## config.mk

```make
export PLATFORM = ihp-sg13g2
export DESIGN_NAME = vga_line_fetch_ctrl
export DESIGN_NICKNAME = d
export VERILOG_FILES = /design/src/rtl/vga_timing_pkg.sv /design/src/rtl/vga_line_fetch_ctrl.sv
export SDC_FILE = /design/constraint.sdc
export NUM_CORES = 1
export LEC_CHECK = 0
export BUFFER_PORTS_ARGS = -buffer_cell sg13g2_buf_2
export CAP_MARGIN = 40
export CORE_ASPECT_RATIO = 1.1
export CORE_MARGIN = 35
export CORE_UTILIZATION = 55
export DETAILED_ROUTE_END_ITERATION = 7
export PLACE_DENSITY = 0.9
export SYNTH_ARGS = -nofsm -noshare
export SYNTH_HDL_FRONTEND = slang
export SYNTH_SLANG_ARGS = --single-unit
```

## constraint.sdc

```tcl
create_clock -name pclk -period 1.5 [get_ports pclk]
set_input_delay 0.3 -clock pclk [delete_from_list [all_inputs] [get_ports pclk]]
set_output_delay 0.3 -clock pclk [all_outputs]
set_load 0.02 [all_outputs]
```

## src/rtl/vga_timing_pkg.sv

```systemverilog
// Shared VGA timing constants and the line-fetch FSM encoding.
// Used by the timing generator and by the frame-buffer line fetcher.
package vga_timing_pkg;

    localparam int unsigned HACTIVE   = 640;
    localparam int unsigned VACTIVE   = 480;
    localparam int unsigned VTOTAL    = 525;
    localparam int unsigned BURST_LEN = 32;

    localparam int unsigned BURSTS_PER_LINE = HACTIVE / BURST_LEN;
    localparam int unsigned BEAT_W          = $clog2(BURST_LEN);
    localparam int unsigned BURST_W         = $clog2(BURSTS_PER_LINE);
    localparam int unsigned PIX_W           = 10;

    typedef enum logic [1:0] {
        FETCH_IDLE = 2'd0,
        FETCH_REQ  = 2'd1,
        FETCH_DATA = 2'd2,
        FETCH_NEXT = 2'd3
    } fetch_state_e;

endpackage

```

## src/rtl/vga_line_fetch_ctrl.sv

```systemverilog
// Fetches the next display line from the frame buffer in bursts and writes it
// into the ping-pong line-buffer bank that scan-out is not currently reading.
module vga_line_fetch_ctrl
    import vga_timing_pkg::*;
#(
    parameter int unsigned           ADDR_W     = 20,
    parameter logic [ADDR_W-1:0]     FRAME_BASE = '0
) (
    input  logic              pclk,
    input  logic              reset_n,
    input  logic [10:0]       in_hcnt,
    input  logic [10:0]       in_vcnt,
    output logic              mem_req,
    output logic [ADDR_W-1:0] mem_addr,
    input  logic              mem_ack,
    input  logic              mem_rvalid,
    input  logic [15:0]       mem_rdata,
    output logic              lb_wr_en,
    output logic [10:0]       lb_wr_addr,
    output logic [15:0]       lb_wr_data,
    output logic              out_busy,
    output logic              out_underrun,
    input  logic              clr_underrun
);

    fetch_state_e         state_q, state_d;
    logic [ADDR_W-1:0]    lineAddr_q, lineAddr_d;
    logic [ADDR_W-1:0]    memAddr_q;
    logic [BURST_W-1:0]   burstCnt_q;
    logic [BEAT_W-1:0]    beatCnt_q;
    logic [PIX_W-1:0]     pixCnt_q;
    logic                 bank_q;
    logic                 lbWrEn_q;
    logic [10:0]          lbWrAddr_q;
    logic [15:0]          lbWrData_q;
    logic                 underrun_q;

    logic trigLine0, trigOther, trigger, trigBank;
    logic lastBeat, lastBurst, beatAccept;

    // Trigger fires at the start of h-blank for the line preceding each active line.
    assign trigLine0  = (in_hcnt == 11'(HACTIVE)) && (in_vcnt == 11'(VTOTAL - 1));
    assign trigOther  = (in_hcnt == 11'(HACTIVE)) && (in_vcnt < 11'(VACTIVE - 1));
    assign trigger    = trigLine0 | trigOther;
    assign trigBank   = trigLine0 ? 1'b0 : ~in_vcnt[0];
    assign lineAddr_d = trigLine0 ? FRAME_BASE : lineAddr_q + ADDR_W'(HACTIVE);

    assign lastBeat   = (beatCnt_q == BEAT_W'(BURST_LEN - 1));
    assign lastBurst  = (burstCnt_q == BURST_W'(BURSTS_PER_LINE - 1));
    assign beatAccept = (state_q == FETCH_DATA) && mem_rvalid;

    always_ff @(posedge pclk or negedge reset_n) begin
        if (!reset_n) begin
            state_q <= FETCH_IDLE;
        end else begin
            state_q <= state_d;
        end
    end

    always_comb begin
        state_d = state_q;
        unique case (state_q)
            FETCH_IDLE: if (trigger)                state_d = FETCH_REQ;
            FETCH_REQ:  if (mem_ack)                state_d = FETCH_DATA;
            FETCH_DATA: if (mem_rvalid && lastBeat) state_d = FETCH_NEXT;
            FETCH_NEXT: state_d = lastBurst ? FETCH_IDLE : FETCH_REQ;
            default:    state_d = FETCH_IDLE;
        endcase
    end

    always_comb begin
        mem_req  = 1'b0;
        out_busy = 1'b0;
        mem_req  = (state_q == FETCH_REQ);
        out_busy = (state_q != FETCH_IDLE);
    end

    // Line address advances on every trigger, even dropped ones, so one late
    // fetch never shifts the addresses of the lines after it.
    always_ff @(posedge pclk or negedge reset_n) begin
        if (!reset_n) begin
            lineAddr_q <= '0;
            memAddr_q  <= '0;
            burstCnt_q <= '0;
            beatCnt_q  <= '0;
            pixCnt_q   <= '0;
            bank_q     <= 1'b0;
        end else begin
            if (trigger) begin
                lineAddr_q <= lineAddr_d;
            end
            unique case (state_q)
                FETCH_IDLE: begin
                    if (trigger) begin
                        memAddr_q  <= lineAddr_d;
                        burstCnt_q <= '0;
                        beatCnt_q  <= '0;
                        pixCnt_q   <= '0;
                        bank_q     <= trigBank;
                    end
                end
                FETCH_DATA: begin
                    if (mem_rvalid) begin
                        beatCnt_q <= lastBeat ? '0 : beatCnt_q + 1'b1;
                        pixCnt_q  <= pixCnt_q + 1'b1;
                    end
                end
                FETCH_NEXT: begin
                    if (!lastBurst) begin
                        burstCnt_q <= burstCnt_q + 1'b1;
                        memAddr_q  <= memAddr_q + ADDR_W'(BURST_LEN);
                    end
                end
                default: ;
            endcase
        end
    end

    always_ff @(posedge pclk or negedge reset_n) begin
        if (!reset_n) begin
            lbWrEn_q   <= 1'b0;
            lbWrAddr_q <= '0;
            lbWrData_q <= '0;
        end else begin
            lbWrEn_q <= beatAccept;
            if (beatAccept) begin
                lbWrAddr_q <= {bank_q, pixCnt_q};
                lbWrData_q <= mem_rdata;
            end
        end
    end

    // A new underrun outranks a simultaneous clear.
    always_ff @(posedge pclk or negedge reset_n) begin
        if (!reset_n) begin
            underrun_q <= 1'b0;
        end else if (trigger && (state_q != FETCH_IDLE)) begin
            underrun_q <= 1'b1;
        end else if (clr_underrun) begin
            underrun_q <= 1'b0;
        end
    end

    assign mem_addr     = memAddr_q;
    assign lb_wr_en     = lbWrEn_q;
    assign lb_wr_addr   = lbWrAddr_q;
    assign lb_wr_data   = lbWrData_q;
    assign out_underrun = underrun_q;

endmodule

```

==> results.json, run 1 <==
{
  "status": "finished with violations",
  "violations": "fanout limit",
  "drc": 0,
  "muxShareOfSynthArea_pct": 6.52,
  "power_density_mw_per_mm2": 502,
  "fp-row-count": 33,
  "clkTransAtPathRegs_ns": 0.03,
  "cts.path.max_buffers": 2,
  "tritoncts": "done",
  "p_leak_nw": 371,
  "endpoint_kind": "register",
  "synth_top_area_share_pct": 54.0,
  "synthFlopType": "dfrbpq_1",
  "fin_crit_sh_pct": 91.8,
  "grtUsageTotal_pct": 6.29,
  "grt_pass1_vias": 3664,
  "peakVddDrop_uv": 9360,
  "startpoint": "lineAddr_q[11]$_DFFE_PN0P_",
  "fin_skew_ns": 0.00351,
  "worstSetupEndpoint": "mem_addr[17]$_DFFE_PN0P_",
  "drtIter0Drc": 153,
  "gr-total-overflow": 0,
  "die_width_um": 187,
  "drt-total-wl_um": 17600,
  "synthSimpleGateAreaFrac_pct": 19.2,
  "fin_nets": 626,
  "synth.top_cells.by_area": "dfrbpq_1, mux2_1, xor2_1",
  "routed-via-count": 3742,
  "cp-start-kind": "register",
  "synth_xor_area_share_pct": 6.61,
  "final_core_util_pct": 66.8,
  "rr_startpoint": "lineAddr_q[11]$_DFFE_PN0P_",
  "postCtsSetupBuffers": 0,
  "cap_violations": 0,
  "cts_num_sinks": 92,
  "maxSlewViolCount": 0,
  "wl_metal4_um": 738,
  "hold_buffers": 0,
  "synth_comb_area_leader": "simple AND/OR/NAND/NOR gates",
  "yosys_warnings": 1,
  "routedLengthmetal2_um": 9390,
  "nFillCells": 667,
  "first_pass_iters": 6,
  "die_area_sq_mm": 0.0374,
  "antenna_found_initial": 0,
  "hold_violations": 0,
  "dp_slack_ns": -0.0588,
  "synth.most_common_cell": "dfrbpq_1",
  "drive_above_1_share_pct": 25.1,
  "diodes": 0,
  "worst_pin_slew_ns": 0.294,
  "viasPerCell": 6.40,
  "die_height_um": 199,
  "taps": 0,
  "synth.distinct_cells": 34,
  "wl_per_cell_um": 30.2,
  "setup_viol": 0,
  "synth_top_area_cell": "dfrbpq_1",
  "ant_nets": 0,
  "fanout_violations": 1,
  "rrSetupSlack_ns": 0.12,
  "p_total_w": 0.00490,
  "initial_utilization_pct": 57.2,
  "grt_pass1_wl_um": 26800,
  "netlist_area_sq_mm": 0.00835,
  "whs_ns": 0.111,
  "synthesis.nets": 484,
  "regToRegEndpoint": "mem_addr[17]$_DFFE_PN0P_",
  "crit_required_ns": 1.71,
  "slew_headroom_pct": 88.3,
  "worst-path-max-fanout": 7,
  "htreeDepth": 4,
  "fin_crit_ns": 1.38,
  "port_buffers": 93,
  "area_delta_synth_final_pct": 16.9,
  "hp-class": "input port to register",
  "insertion_delay_ns": 0.33,
  "grt_max_degree": 17,
  "post_cts_resized": 0,
  "cts_made_buffers": 17,
  "syn_avg_cell_area_sq_um": 18.9,
  "arrival_ns": 1.58,
  "syn_inst": 441,
  "dp_hpwl_um": 14300,
  "synth_compound_gate_area_share_pct": 8.21,
  "synth_seq_cells": 92,
  "ios": 94,
  "setup.worst_path.class": "register to register",
  "setup_tns_ns": 0,
  "seq_area_frac_synth_pct": 54.0,
  "cts_root_buf": "buf_4",
  "fin_ws_ns": 0.123,
  "metal3_length_um": 7480,
  "ff2ff_path_depth": 6,
  "synth_commonest_cells": "dfrbpq_1, nor2_1, o21ai_1, nand2_1, mux2_1",
  "fmax_mhz": 726,
  "core-area_sq_mm": 0.0146,
  "gp_congestion": 0.549,
  "rsz0062_at_grt": "no"
}
## report_power, final
group	switching, W	internal [W]
Sequential	0.0000146	0.00333
Clock	0.000586	0.000811
Combinational	0.0000898	0.0000733
Total	0.000691	0.00421
## worst min path at each step
stage                                    from                        end  slack (ns)  depth (start not counted)
floorplan           lineAddr_q[0]$_DFFE_PN0P_  lineAddr_q[0]$_DFFE_PN0P_        0.25                          1
global placement    lineAddr_q[0]$_DFFE_PN0P_  lineAddr_q[0]$_DFFE_PN0P_        0.26                          1
detailed placement  lineAddr_q[0]$_DFFE_PN0P_  lineAddr_q[0]$_DFFE_PN0P_        0.27                          1
CTS                              clr_underrun   out_underrun$_DFFE_PN0P_        0.10                          2
global route                     clr_underrun   out_underrun$_DFFE_PN0P_        0.09                          2
finish                           clr_underrun   out_underrun$_DFFE_PN0P_        0.11                          2
## layout make-up
| class | instances | area [sq um] | share of cell area [%] |
|---|---|---|---|
| inverters | 13 | 70.8 | 0.725 |
| flip-flops and latches | 92 | 4510 | 46.2 |
| multi-input cells | 307 | 3390 | 34.7 |
| clock buffers | 17 | 392 | 4.02 |
| clock inverters | 4 | 21.8 | 0.223 |
| repair buffers | 152 | 1380 | 14.1 |
## logic make-up after synthesis
kind of cell / count (synthesis)
AO/OA/AOI/OAI: 67
XOR/XNOR: 38
buffers and inverters: 42
flip-flops: 92
multiplexers: 30
AND/OR/NAND/NOR: 172
## registers in the layout, indices dropped and copies added (netlist names)
signal and flops:
beatCnt_q 5, burstCnt_q 5, bank_q 1, pixCnt_q 10, lb_wr_addr 11, lb_wr_en 1, lineAddr_q 20, out_underrun 1
mem_addr 20, state_q 2, lb_wr_data 16
## placed cells by master, fill, tap and decap left out, types with 15 or more instances in the layout
cell,instances
buf_1,39
buf_2,105
buf_8,19
dfrbpq_1,92
inv_1,17
mux2_1,30
nand2_1,32
nand3_1,26
nand4_1,15
nor2_1,44
o21ai_1,33
xor2_1,24
## critical path, cell delays in order (launching register included)
cell and delay [ns]:
dfrbpq_1 0.27, nand4_1 0.28, nor3_2 0.24, nand3_1 0.15, xnor2_1 0.12, nand3_1 0.10, a21oi_1 0.08
## metrics by stage
step                      instance area, sq um  std cells
after global routing                      9760        585
after CTS                                 9760        585
after detailed placement                  9340        564
after global placement                    9340        563
after floorplan                           8350        441
final                                     9760        585
## per-layer routing
layer | global-route usage (%) | part of all wire, % | vias up
Metal1 | - | - | 1881
Metal5 | 0 | 0.17 | -
Metal4 | 0 | 4.2 | 4
Metal2 | 16.5 | 53 | 1719
Metal3 | 9.49 | 42 | 138
(Power assumes the default switching activity.)
==> inputs of run 2 (changes only) <==
--- a/config.mk
+++ b/config.mk
@@ -7,11 +7,12 @@
 export LEC_CHECK = 0
 export BUFFER_PORTS_ARGS = -buffer_cell sg13g2_buf_2
 export CAP_MARGIN = 40
-export CORE_ASPECT_RATIO = 1.1
+export CORE_ASPECT_RATIO = 0.9
 export CORE_MARGIN = 35
 export CORE_UTILIZATION = 55
 export DETAILED_ROUTE_END_ITERATION = 7
 export PLACE_DENSITY = 0.9
+export RECOVER_POWER = 100
 export SYNTH_ARGS = -nofsm -noshare
 export SYNTH_HDL_FRONTEND = slang
 export SYNTH_SLANG_ARGS = --single-unit
==> constraint.sdc (replaced) <==
create_clock -name pclk -period 1.35 [get_ports pclk]
set_input_delay 0.27 -clock pclk [delete_from_list [all_inputs] [get_ports pclk]]
set_output_delay 0.27 -clock pclk [all_outputs]
set_load 0.02 [all_outputs]
==> results.json, run 2 (synthesis results as in run 1) <==
{
  "worst-path-max-fanout": 5,
  "p_leak_nw": 362,
  "grt_pass1_vias": 3726,
  "setup.worst_path.class": "register to register",
  "initial_utilization_pct": 56.8,
  "grt_pass1_wl_um": 26700,
  "crit_required_ns": 1.56,
  "clkTransAtPathRegs_ns": 0.03,
  "core-area_sq_mm": 0.0147,
  "fin_crit_ns": 1.27,
  "drive_above_1_share_pct": 14.9,
  "die_width_um": 200,
  "gr-total-overflow": 0,
  "cts_made_buffers": 17,
  "violations": "fanout limit",
  "fanout_violations": 1,
  "arrival_ns": 1.48,
  "cts.path.max_buffers": 2,
  "fin_ws_ns": 0.0802,
  "fin_crit_sh_pct": 94.1,
  "hp-class": "input port to register",
  "wl_per_cell_um": 29.6,
  "slew_headroom_pct": 88.7,
  "final_core_util_pct": 66.5,
  "tritoncts": "done",
  "drtIter0Drc": 202,
  "worst_pin_slew_ns": 0.284,
  "die_area_sq_mm": 0.0374,
  "status": "finished with violations",
  "die_height_um": 187,
  "diodes": 0,
  "drc": 0,
  "endpoint_kind": "register",
  "fmax_mhz": 788,
  "drt-total-wl_um": 18000,
  "dp_hpwl_um": 14600,
  "final_common_cell": "buf_1",
  "routed-via-count": 3770,
  "insertion_delay_ns": 0.34,
  "layout_common_cells": "buf_1, dfrbpq_1, buf_2, nor2_1, o21ai_1",
  "design_area_sq_mm": 0.00977,
  "peakVddDrop_uv": 6780,
  "fin_skew_ns": 0.00770,
  "ios": 94,
  "first_pass_iters": 4,
  "postPlaceCellArea_sq_mm": 0.00942,
  "taps": 0,
  "htreeDepth": 4,
  "port_buffers": 93,
  "cts_root_buf": "buf_4",
  "fin_nets": 650,
  "grt_max_degree": 17,
  "ant_nets": 0,
  "gp_congestion": 0.519,
  "fp-row-count": 30,
  "hold_buffers": 0,
  "area_delta_synth_final_pct": 17.0,
  "antenna_found_initial": 0,
  "rrSetupSlack_ns": 0.08,
  "cap_violations": 0,
  "whs_ns": 0.0781,
  "cts_num_sinks": 92,
  "setup_viol": 0,
  "maxSlewViolCount": 0,
  "power_density_mw_per_mm2": 558,
  "grtUsageTotal_pct": 6.41,
  "viasPerCell": 6.19,
  "dp_slack_ns": -0.137,
  "hold_violations": 0,
  "cp-start-kind": "register"
}
==> run 2: changes by cell type in the layout (fill, tap and decap cells not counted), sizes merged <==
cell / delta
buf: +24
==> run 2: worst paths after layout <==
check,startpoint,endpoint,cells past startpoint
worst max-delay path,state_q[0]$_DFFE_PN0P_,pixCnt_q[9]$_DFFE_PN0P_,7
worst min-delay path,clr_underrun,out_underrun$_DFFE_PN0P_,2
worst max register to register,state_q[0]$_DFFE_PN0P_,pixCnt_q[9]$_DFFE_PN0P_,7
worst min register to register,lineAddr_q[1]$_DFFE_PN0P_,lineAddr_q[1]$_DFFE_PN0P_,1
max in group asynchronous,reset_n,beatCnt_q[4]$_DFFE_PN0P_,3
min in group asynchronous,reset_n,lb_wr_addr[8]$_DFFE_PN0P_,1
==> run 2: report_power, final <==
| group | switching (W) | internal, W |
|---|---|---|
| Combinational | 0.0000976 | 0.0000717 |
| Clock | 0.000665 | 0.000902 |
| Sequential | 0.0000172 | 0.00370 |
==> run 2: area by class of cell <==
| class | count | area (sq um) |
|---|---|---|
| clock buffers | 17 | 392 |
| clock inverters | 4 | 21.8 |
| fillers | 727 | 4930 |
| inverters | 13 | 72.6 |
| multi-input cells | 307 | 3390 |
| flip-flops and latches | 92 | 4510 |
| repair buffers | 176 | 1380 |
==> run 2: timing repair <==
action | CTS | global route
gates resized for setup | 1 | 11
endpoints found under the setup margin | 1 | 22
pin swaps | 0 | 7
setup buffers | 0 | 6
==> run 2: layer usage <==
metal | routed length (um) | GRT usage, %
Metal3 | 7050 | 9.01
Metal5 | 0 | 0
Metal2 | 10400 | 17.6
Metal4 | 605 | 0
==> run 2: worst max-delay path: stages (launching register included) <==
cell and delay, ns:
dfrbpq_1 0.22, nand3b_1 0.12, buf_1 0.12, nor4_2 0.19
and2_2 0.18, nand4_1 0.14, xor2_1 0.12, nor2_1 0.05
==> run 2: per-stage QoR <==
stage | TNS (ns) | cells | total power [W]
after global routing | -0.0183 | 609 | 0.00559
after detailed placement | -4.59 | 582 | 0.00393
after CTS | 0 | 603 | 0.00549
after floorplan | 0 | 441 | 0.00380
final | 0 | 609 | 0.00545
after global placement | -3.83 | 582 | 0.00392
==> inputs of run 3 (changes only) <==
--- a/config.mk
+++ b/config.mk
@@ -10,9 +10,11 @@
 export CORE_ASPECT_RATIO = 0.9
 export CORE_MARGIN = 35
 export CORE_UTILIZATION = 55
+export CTS_BUF_LIST = sg13g2_buf_8
 export DETAILED_ROUTE_END_ITERATION = 7
-export PLACE_DENSITY = 0.9
+export PLACE_DENSITY = 0.81
 export RECOVER_POWER = 100
+export REMOVE_ABC_BUFFERS = 1
 export SYNTH_ARGS = -nofsm -noshare
 export SYNTH_HDL_FRONTEND = slang
 export SYNTH_SLANG_ARGS = --single-unit
==> results.json, run 3 (synthesis results as in run 1) <==
{
  "status": "finished with violations",
  "violations": "fanout limit",
  "arrival_ns": 1.42,
  "die_width_um": 200,
  "grt_pass1_wl_um": 26900,
  "cp-start-kind": "input port",
  "rsz0062_at_grt": "no",
  "port_buffers": 93,
  "setup.worst_path.class": "input port to register",
  "taps": 0,
  "crit_required_ns": 1.46,
  "htreeDepth": 4,
  "layout_common_cells": "buf_1, dfrbpq_1, buf_2, nor2_1",
  "routedLengthmetal2_um": 9470,
  "worst_pin_slew_ns": 0.239,
  "register_area_sq_mm": 0.00451,
  "initial_utilization_pct": 56.8,
  "p_leak_nw": 360,
  "viasPerCell": 6.19,
  "drc": 0,
  "dp_hpwl_um": 14300,
  "gr-total-overflow": 0,
  "drtIter0Drc": 160,
  "multi_input_area_sq_mm": 0.00339,
  "area_delta_synth_final_pct": 17.4,
  "grt_pass1_vias": 3828,
  "tritoncts": "done",
  "nFillCells": 723,
  "die_height_um": 187,
  "hold_buffers": 0,
  "postPlaceCellArea_sq_mm": 0.00948,
  "drt-total-wl_um": 17500,
  "ant_nets": 0,
  "endpoint_kind": "register",
  "cts_made_buffers": 17,
  "antenna_found_initial": 0,
  "fin_crit_sh_pct": 97.3,
  "drive_above_1_share_pct": 14.2,
  "worst-path-max-fanout": 4,
  "grt_max_degree": 17,
  "first_pass_iters": 4,
  "routed-via-count": 3750,
  "gp_congestion": 0.543,
  "hp-class": "input port to register",
  "rrSetupSlack_ns": 0.10,
  "power_density_mw_per_mm2": 559,
  "ios": 94,
  "design_area_sq_mm": 0.00980,
  "setup_viol": 0,
  "fmax_mhz": 761,
  "cts.path.max_buffers": 2,
  "insertion_delay_ns": 0.23,
  "cts_num_sinks": 92,
  "clkTransAtPathRegs_ns": 0.03,
  "fp-row-count": 30,
  "metal3_length_um": 7280,
  "fanout_violations": 1,
  "slew_headroom_pct": 90.5,
  "wl_metal4_um": 755,
  "core-area_sq_mm": 0.0147,
  "wl_per_cell_um": 29.0,
  "hold_violations": 0,
  "die_area_sq_mm": 0.0374,
  "maxSlewViolCount": 0,
  "grtUsageTotal_pct": 6.45,
  "cts_root_buf": "buf_8",
  "peakVddDrop_uv": 7040,
  "fin_skew_ns": 0.00536,
  "cap_violations": 0,
  "p_total_w": 0.00548,
  "final_common_cell": "buf_1",
  "fin_nets": 647,
  "fin_crit_ns": 1.31,
  "diodes": 0
}
run 3: changes by cell type in the layout (fill, tap and decap cells not counted), sizes merged:
cell  change
buf       -3
run 3: metrics by stage:
stage	util [%]	hold slack, ns	cells	setup slack (ns)	setup TNS, ns
6_report	66.7	0.184	606	0.0363	0
3_3_place_gp	64.4	0.263	579	-0.144	-5.03
4_1_cts	67.4	0.169	602	0.0331	0
3_5_place_dp	64.5	0.265	581	-0.188	-7.27
5_1_grt	66.7	0.158	606	0.000221	0
2_1_floorplan	-	0.254	412	-0.851	-27.41
run 3: what timing repair did:
item,4_1_cts,5_1_grt
resized for setup,0,3
setup buffers,0,4
setup endpoints to repair,0,13
run 3: power breakdown:
group          internal (W)  total [W]  switching (W)
combinational     0.0000724   0.000170      0.0000975
sequential          0.00370    0.00371      0.0000150
clock              0.000925    0.00160       0.000673
total               0.00470    0.00548       0.000786
run 3: worst paths after layout:
path,depth (start not counted),startpoint,to
max,8,in_hcnt[0],lineAddr_q[17]$_DFFE_PN0P_
min,2,clr_underrun,out_underrun$_DFFE_PN0P_
max reg2reg,6,mem_addr[10]$_DFFE_PN0P_,mem_addr[17]$_DFFE_PN0P_
min reg2reg,1,lineAddr_q[4]$_DFFE_PN0P_,lineAddr_q[4]$_DFFE_PN0P_
max in group asynchronous,4,reset_n,burstCnt_q[0]$_DFFE_PN0P_
min in group asynchronous,1,reset_n,lineAddr_q[12]$_DFFE_PN0P_
run 3: cell type report:
class                   instances  share of cell area (%)
clock buffers                  17                    4.09
clock inverters                 4                   0.222
multi-input cells             307                    34.5
inverters                      13                   0.722
repair buffers                173                    14.4
flip-flops and latches         92                    46.0
run 3: worst max-delay path, cell delays in order:
cell and delay [ns]:
buf_2 0.06, or4_1 0.21, nor4_2 0.18, and3_2 0.24
buf_1 0.12, nand4_1 0.14, xor2_1 0.13, nor2_1 0.07
run 3: metal layers:
| metal | vias to the layer above | share of wire [%] | GRT usage (%) |
|---|---|---|---|
| Metal5 | - | 0.25 | 0 |
| Metal4 | 5 | 4.3 | 0.0239 |
| Metal3 | 105 | 41 | 9.47 |
| Metal2 | 1725 | 54 | 17.2 |
| Metal1 | 1915 | - | - |
